File: config.mk
export PLATFORM = asap7
export DESIGN_NAME = s_p_conv
export DESIGN_NICKNAME = d
export VERILOG_FILES = /design/src/rtl/s_p_conv.sv
export SDC_FILE = /design/constraint.sdc
export NUM_CORES = 1
export LEC_CHECK = 0
export BUFFER_PORTS_ARGS = -buffer_cell BUFx2_ASAP7_75t_R
export CAP_MARGIN = 20
export CELL_PAD_IN_SITES_DETAIL_PLACEMENT = 1
export CELL_PAD_IN_SITES_GLOBAL_PLACEMENT = 1
export CORE_MARGIN = 2.5
export CORE_UTILIZATION = 35
export CORNER = BC
export CTS_CLUSTER_DIAMETER = 30
export DETAILED_ROUTE_END_ITERATION = 8
export PLACE_DENSITY = 0.74
export SETUP_SLACK_MARGIN = 50.0
export SLEW_MARGIN = 20
export SYNTH_ARGS = -nofsm -noshare
export SYNTH_HDL_FRONTEND = slang
export SYNTH_SLANG_ARGS = --single-unit
File: constraint.sdc
# times in ps, capacitances in fF
create_clock -name clk -period 220 [get_ports clk]
set_clock_uncertainty 15 [all_clocks]
set_input_delay 22 -clock clk [delete_from_list [all_inputs] [get_ports clk]]
set_output_delay 22 -clock clk [all_outputs]
set_load 1 [all_outputs]
File: src/rtl/s_p_conv.sv
// s_p_conv: serial-to-parallel word assembler.
// Bits arrive MSB-first, qualified by serial_en. frame_sync marks the first bit
// of a word. A completed word is published on par_out with a one-cycle
// s_p_flag_out pulse. A frame_sync arriving mid-word abandons the partial word,
// sets a sticky frame_err and starts a new word with the frame_sync bit.
module s_p_conv #(
    parameter int DATA_W = 32
) (
    input  logic              clk,
    input  logic              rst_n,
    input  logic              serial_in,
    input  logic              serial_en,
    input  logic              frame_sync,
    output logic [DATA_W-1:0] par_out,
    output logic              s_p_flag_out,
    output logic              busy,
    output logic              frame_err
);

    localparam int CW = $clog2(DATA_W) + 1;
    localparam logic [CW-1:0] LAST_CNT = CW'(DATA_W - 1);

    typedef enum logic {IDLE, SHIFT} state_t;

    state_t            state;
    logic [DATA_W-1:0] sr;
    logic [CW-1:0]     cnt;
    logic [DATA_W-1:0] sr_shift;
    logic [DATA_W-1:0] sr_first;

    // Candidate shift-register values: append the incoming bit, or start fresh.
    assign sr_shift = {sr[DATA_W-2:0], serial_in};
    assign sr_first = {{(DATA_W-1){1'b0}}, serial_in};

    // Word-assembly FSM; all outputs are registered here.
    always_ff @(posedge clk) begin
        if (!rst_n) begin
            state        <= IDLE;
            sr           <= '0;
            cnt          <= '0;
            par_out      <= '0;
            s_p_flag_out <= 1'b0;
            busy         <= 1'b0;
            frame_err    <= 1'b0;
        end else begin
            s_p_flag_out <= 1'b0;
            case (state)
                IDLE: begin
                    // Bits without frame_sync are dropped until a word starts.
                    if (serial_en && frame_sync) begin
                        sr    <= sr_first;
                        cnt   <= CW'(1);
                        state <= SHIFT;
                        busy  <= 1'b1;
                    end
                end
                SHIFT: begin
                    if (serial_en) begin
                        if (frame_sync) begin
                            // Resync: abandon the partial word, keep par_out.
                            sr        <= sr_first;
                            cnt       <= CW'(1);
                            frame_err <= 1'b1;
                        end else if (cnt == LAST_CNT) begin
                            // This bit completes the word.
                            sr           <= sr_shift;
                            par_out      <= sr_shift;
                            s_p_flag_out <= 1'b1;
                            cnt          <= '0;
                            state        <= IDLE;
                            busy         <= 1'b0;
                        end else begin
                            sr  <= sr_shift;
                            cnt <= cnt + CW'(1);
                        end
                    end
                end
                default: begin
                    state <= IDLE;
                    busy  <= 1'b0;
                end
            endcase
        end
    end

endmodule

# Yosys cells after proc, flatten, opt, wreduce, memory -nomap -nowiden

Index checks and enable logic that the tools add are counted.

Bits in writable memories: 0
Latch bits: 0
Input port bits: 5
Output and inout bits: 35
Bits in read-only memories: 0
Word-level logic and storage cells: 43
Memories: 0
Bits in registers: 73

$add $sub $neg: 1
Div/mod/pow operators: 0
$lt $le $gt $ge: 0
Reductions and logical operators: 6
Bitwise logic cells: 4
Mux-type cells: 20
$mul: 0
Equality and inequality tests: 5
Shifts and indexed selects: 0

Operators with widths:

| operator                                              | number |
|---|---|
| 2-to-1 mux 31 bit                                     | 3 |
| one-hot mux 31 bit (2 select lines)                   | 1 |
| 2-to-1 mux 6 bit                                      | 4 |
| one-hot mux 6 bit (2 select lines)                    | 1 |
| 2-to-1 mux 1 bit                                      | 9 |
| AND reduction 4 bit                                   | 2 |
| adder 6 x 1 -> 6 bit, second input constant           | 1 |
| equality test 6 x 5 -> 1 bit, second input constant   | 1 |
| inequality test 2 bit, second input constant          | 3 |
| inverter 1 bit                                        | 4 |
| one-hot mux 1 bit (2 select lines)                    | 2 |
| OR reduction 4 bit                                    | 1 |
| AND reduction 3 bit                                   | 1 |
| inequality test 2 x 1 -> 1 bit, second input constant | 1 |
| AND reduction 2 bit                                   | 1 |
| logical AND 1 bit                                     | 1 |

# Logic depth before layout (Yosys ltp)

Depth after elaboration: 5
Mapped depth: 5
Depth with buffers taken out: 4

# Worst setup path before layout

OpenSTA, ideal clock, no wires.

Path kind: reg-to-reg
Start point: register cnt[1]
End point: register par_out[10]
Stages on the path, launching flop included: 6
Buffers on the path: 1
Required time: 189.8 ps
Clock period less this slack: 185.3 ps
Setup time: 15.2 ps
Path slack: 34.7 ps
Data arrival time: 155.1 ps
Cells stage by stage: DFFHQNx1 NOR2x2 AND5x2 BUFx3 AO21x1 OA211x2

Cells in the longest elaborated chain, start to end: 2

Ends and longest elaborated chain:

| element                       | line | source |
|---|---|---|
| from (decl)                   | 27   | `logic [CW-1:0] cnt;` |
| from (signal assigned)        | 74   | `cnt <= cnt + CW'(1);` |
| equality test 6 x 5 -> 1 bit  | 64   | `end else if (cnt == LAST_CNT) begin` |
| AND reduction 4 bit (no line) | -    |  |
| to (signal assigned)          | 67   | `par_out <= sr_shift;` |
| to (decl)                     | 14   | `output logic [DATA_W-1:0] par_out,` |

Every way passes these cells.
A chain may end at the register's enable or synchronous reset.

# Worst setup path in the final report

Start point: register cnt[4]
End point: register par_out[29]

Same word-level chain as after synthesis.

==> results.tsv <==
metric	value	unit
maximum capacitance violations	0	
Final Setup Violations	0	
Starting Density	0.362	
number of buffers added on ports	39	
Final Wtd Congestion	0.518	
CTS root buffer	BUFx4_ASAP7_75t_R	
post-synthesis sequential area ratio	0.494	
data required time of the critical path	243	ps
#FFs+latches synth	73	
actual transition at the worst max-transition pin	59.8	ps
gr ovfl total	0	
peak fanout along the critical path	5	
Reg2Reg Launch Point	cnt[4]	
vias in the first global route	2900	
length of the first detailed-routing pass in iterations	4	
die span in y	16.1	microns
total power draw	866	uW
total power per unit cell area	16900	nW/um^2
gate count after technology mapping	333	
CTS tree	done	
number of buffers between clock root and the deepest sink	2	
routed via count	3188	
M3 Wirelength	476	microns
post-synthesis cell area	43.1	sq um
CTS buffer count	9	
syn_nets	338	
Max Transition Viols Final	0	
summed area of non-filler cells in the final layout	51.2	sq um
Critical Path Start	cnt[4]	
worst ir drop on vdd	0.00716	V
area inside the core boundary	119	sq um
total detailed-routing wirelength	968	microns
peak clock frequency supported by timing	5640	MHz
average wire length per cell after detail routing	2.06	microns
arrival time worst endpoint	200	ps
worst-case setup margin in the final layout	42.8	ps
number of failing hold endpoints at the final stage	0	
number of DRC markers in iteration 0	114	
Relative slew margins	0.813	
maximum number of pins on one net before global-route repair	33	
count of filler cells inserted in the layout	761	
startpoint type of the worst setup path	register	
vias per inst	6.78	
average cell area after synthesis	0.129	sq um
ant diodes	0	
area delta synth->final	19.0	%
status	complete, no violations	
share of post-route cells with drive strength above 1	0.408	
Worst-Skew Late Latency	47	ps
global-route wire length before repair	1.51	mm
Clk pin slew, worst setup/hold paths	17	ps
pre-CTS setup slack	17.2	ps
worst min-delay path startpoint	serial_en	
M4 wire length	74	microns
critical path capture point type	register	
number of top-level pins	40	
yosys synthesis warning count	1	
number of instances in the placed design	435	
antenna-violating nets left	0	
cell area reported after detailed placement	47.1	sq um
Hold Path Class	input port to register	
overall die width	16.1	microns
Static Leakage	35.2	nW
final core area utilization	0.431	
wire length on M2	380	microns
period utilisation layout	0.806	
Die Area	259	sq um
placed wire-length estimate	597	microns
non-filler instance count after layout	470	
total number of H-tree levels	3	
sum of negative setup slack	0	ps
final critical-path required period	177	ps
unrepaired setup endpoints after global routing	true	
number of unique standard cell types used by synthesis	23	
global-route usage over all layers	0.0445	
Crit Path Category	register to register	
clock tree sinks	73	
Nets	392	
Hold WS	2.56	ps
Post-route DRC	0	
total number of placement rows	40	
==> per-layer routing <==
layer  vias to the layer above  global-route usage  part of all wire
M7                           -                   0                 0
M6                           0                   0                 0
M5                           0              0.0161             0.037
M4                          38              0.0145             0.076
M3                         176              0.0901              0.49
M2                        1740              0.0946              0.39
M1                        1234                   -                 -
==> state kept, by name, summed over array words and instances, names as in the netlist <==
register      cells
s_p_flag_out      1
busy              1
frame_err         1
sr               31
par_out          32
cnt               6
state             1
==> repair_timing <==
action	in CTS	in global routing
gates resized for setup	24	5
gates cloned	9	0
hold buffers	5	0
endpoints found under the setup margin	36	53
pin swaps	14	11
endpoints found under the hold margin	10	0
setup buffers	6	1
==> critical path, stage by stage, from the launching register on <==
cell,delay [ps]
DFFHQNx1_ASAP7_75t_R,45
INVx2_ASAP7_75t_R,14
AND5x2_ASAP7_75t_R,41
BUFx4f_ASAP7_75t_R,20
AO21x1_ASAP7_75t_R,14
OA211x2_ASAP7_75t_R,19
==> path summary, 6_finish.rpt <==
check	slack, ps	cells past startpoint	to
min reg2reg	33	3	sr[29]
max reg2reg	43	5	par_out[29]
min	3	3	state
max	43	5	par_out[29]
==> report_power, final <==
part	switching [mW]	internal, mW
Combinational	0.0296	0.0165
Sequential	0.00261	0.502
Clock	0.164	0.151
Total	0.196	0.670
==> kinds of logic (layout without fill, tap and decap cells) <==
| logic type | after synthesis | count (layout) | share of synthesized area |
|---|---|---|---|
| AOI/OAI and AO/OA | 107 | 107 | 0.266 |
| xor gates and xnor gates | 1 | 1 | 0.00372 |
| buffers and inverters | 100 | 152 | 0.121 |
| DFF | 73 | 73 | 0.494 |
| and+or+nand+nor | 52 | 57 | 0.115 |
==> cells in the final DEF, fill, tap and decap left out, types with 2 or more instances in the layout <==
cell and n:
DFFHQNx1_ASAP7_75t_R 72, INVx1_ASAP7_75t_R 70, BUFx2_ASAP7_75t_R 48, AO21x1_ASAP7_75t_R 38, OA211x2_ASAP7_75t_R 34, AND2x2_ASAP7_75t_R 32
AO32x1_ASAP7_75t_R 30, BUFx3_ASAP7_75t_R 10, BUFx4_ASAP7_75t_R 9, AND3x1_ASAP7_75t_R 7, BUFx6f_ASAP7_75t_R 7, NOR2x1_ASAP7_75t_R 4
INVx2_ASAP7_75t_R 4, NAND2x1_ASAP7_75t_R 4, NAND2x2_ASAP7_75t_R 3, AND5x2_ASAP7_75t_R 2, BUFx4f_ASAP7_75t_R 2
==> cell usage after synthesis, drive strengths merged <==
library cell / instances / area, sq um
OAI21: 1 / 0.117
OA211: 34 / 3.97
AOI22: 1 / 0.146
BUF: 26 / 1.98
INV: 74 / 3.24
AO32: 30 / 3.50
AOI21: 1 / 0.117
AOI211: 1 / 0.175
NAND2: 4 / 0.408
AO21: 38 / 3.32
AND5: 1 / 0.292
XNOR2: 1 / 0.160
OA21: 1 / 0.102
AND4: 1 / 0.102
AND3: 7 / 0.612
DFFHQN: 73 / 21.3
OR5: 1 / 0.117
AND2: 33 / 2.95
NOR2: 5 / 0.496
==> layout make-up <==
class                   instances  area, sq um  share of cell area
repair buffers                 64         5.45               0.106
clock buffers                  14         1.44              0.0282
multi-input cells             165         17.4               0.340
inverters                      74         3.30              0.0643
flip-flops and latches         73         21.3               0.416
well taps                      80         2.33              0.0455
Power figures use the tool's default switching activity.
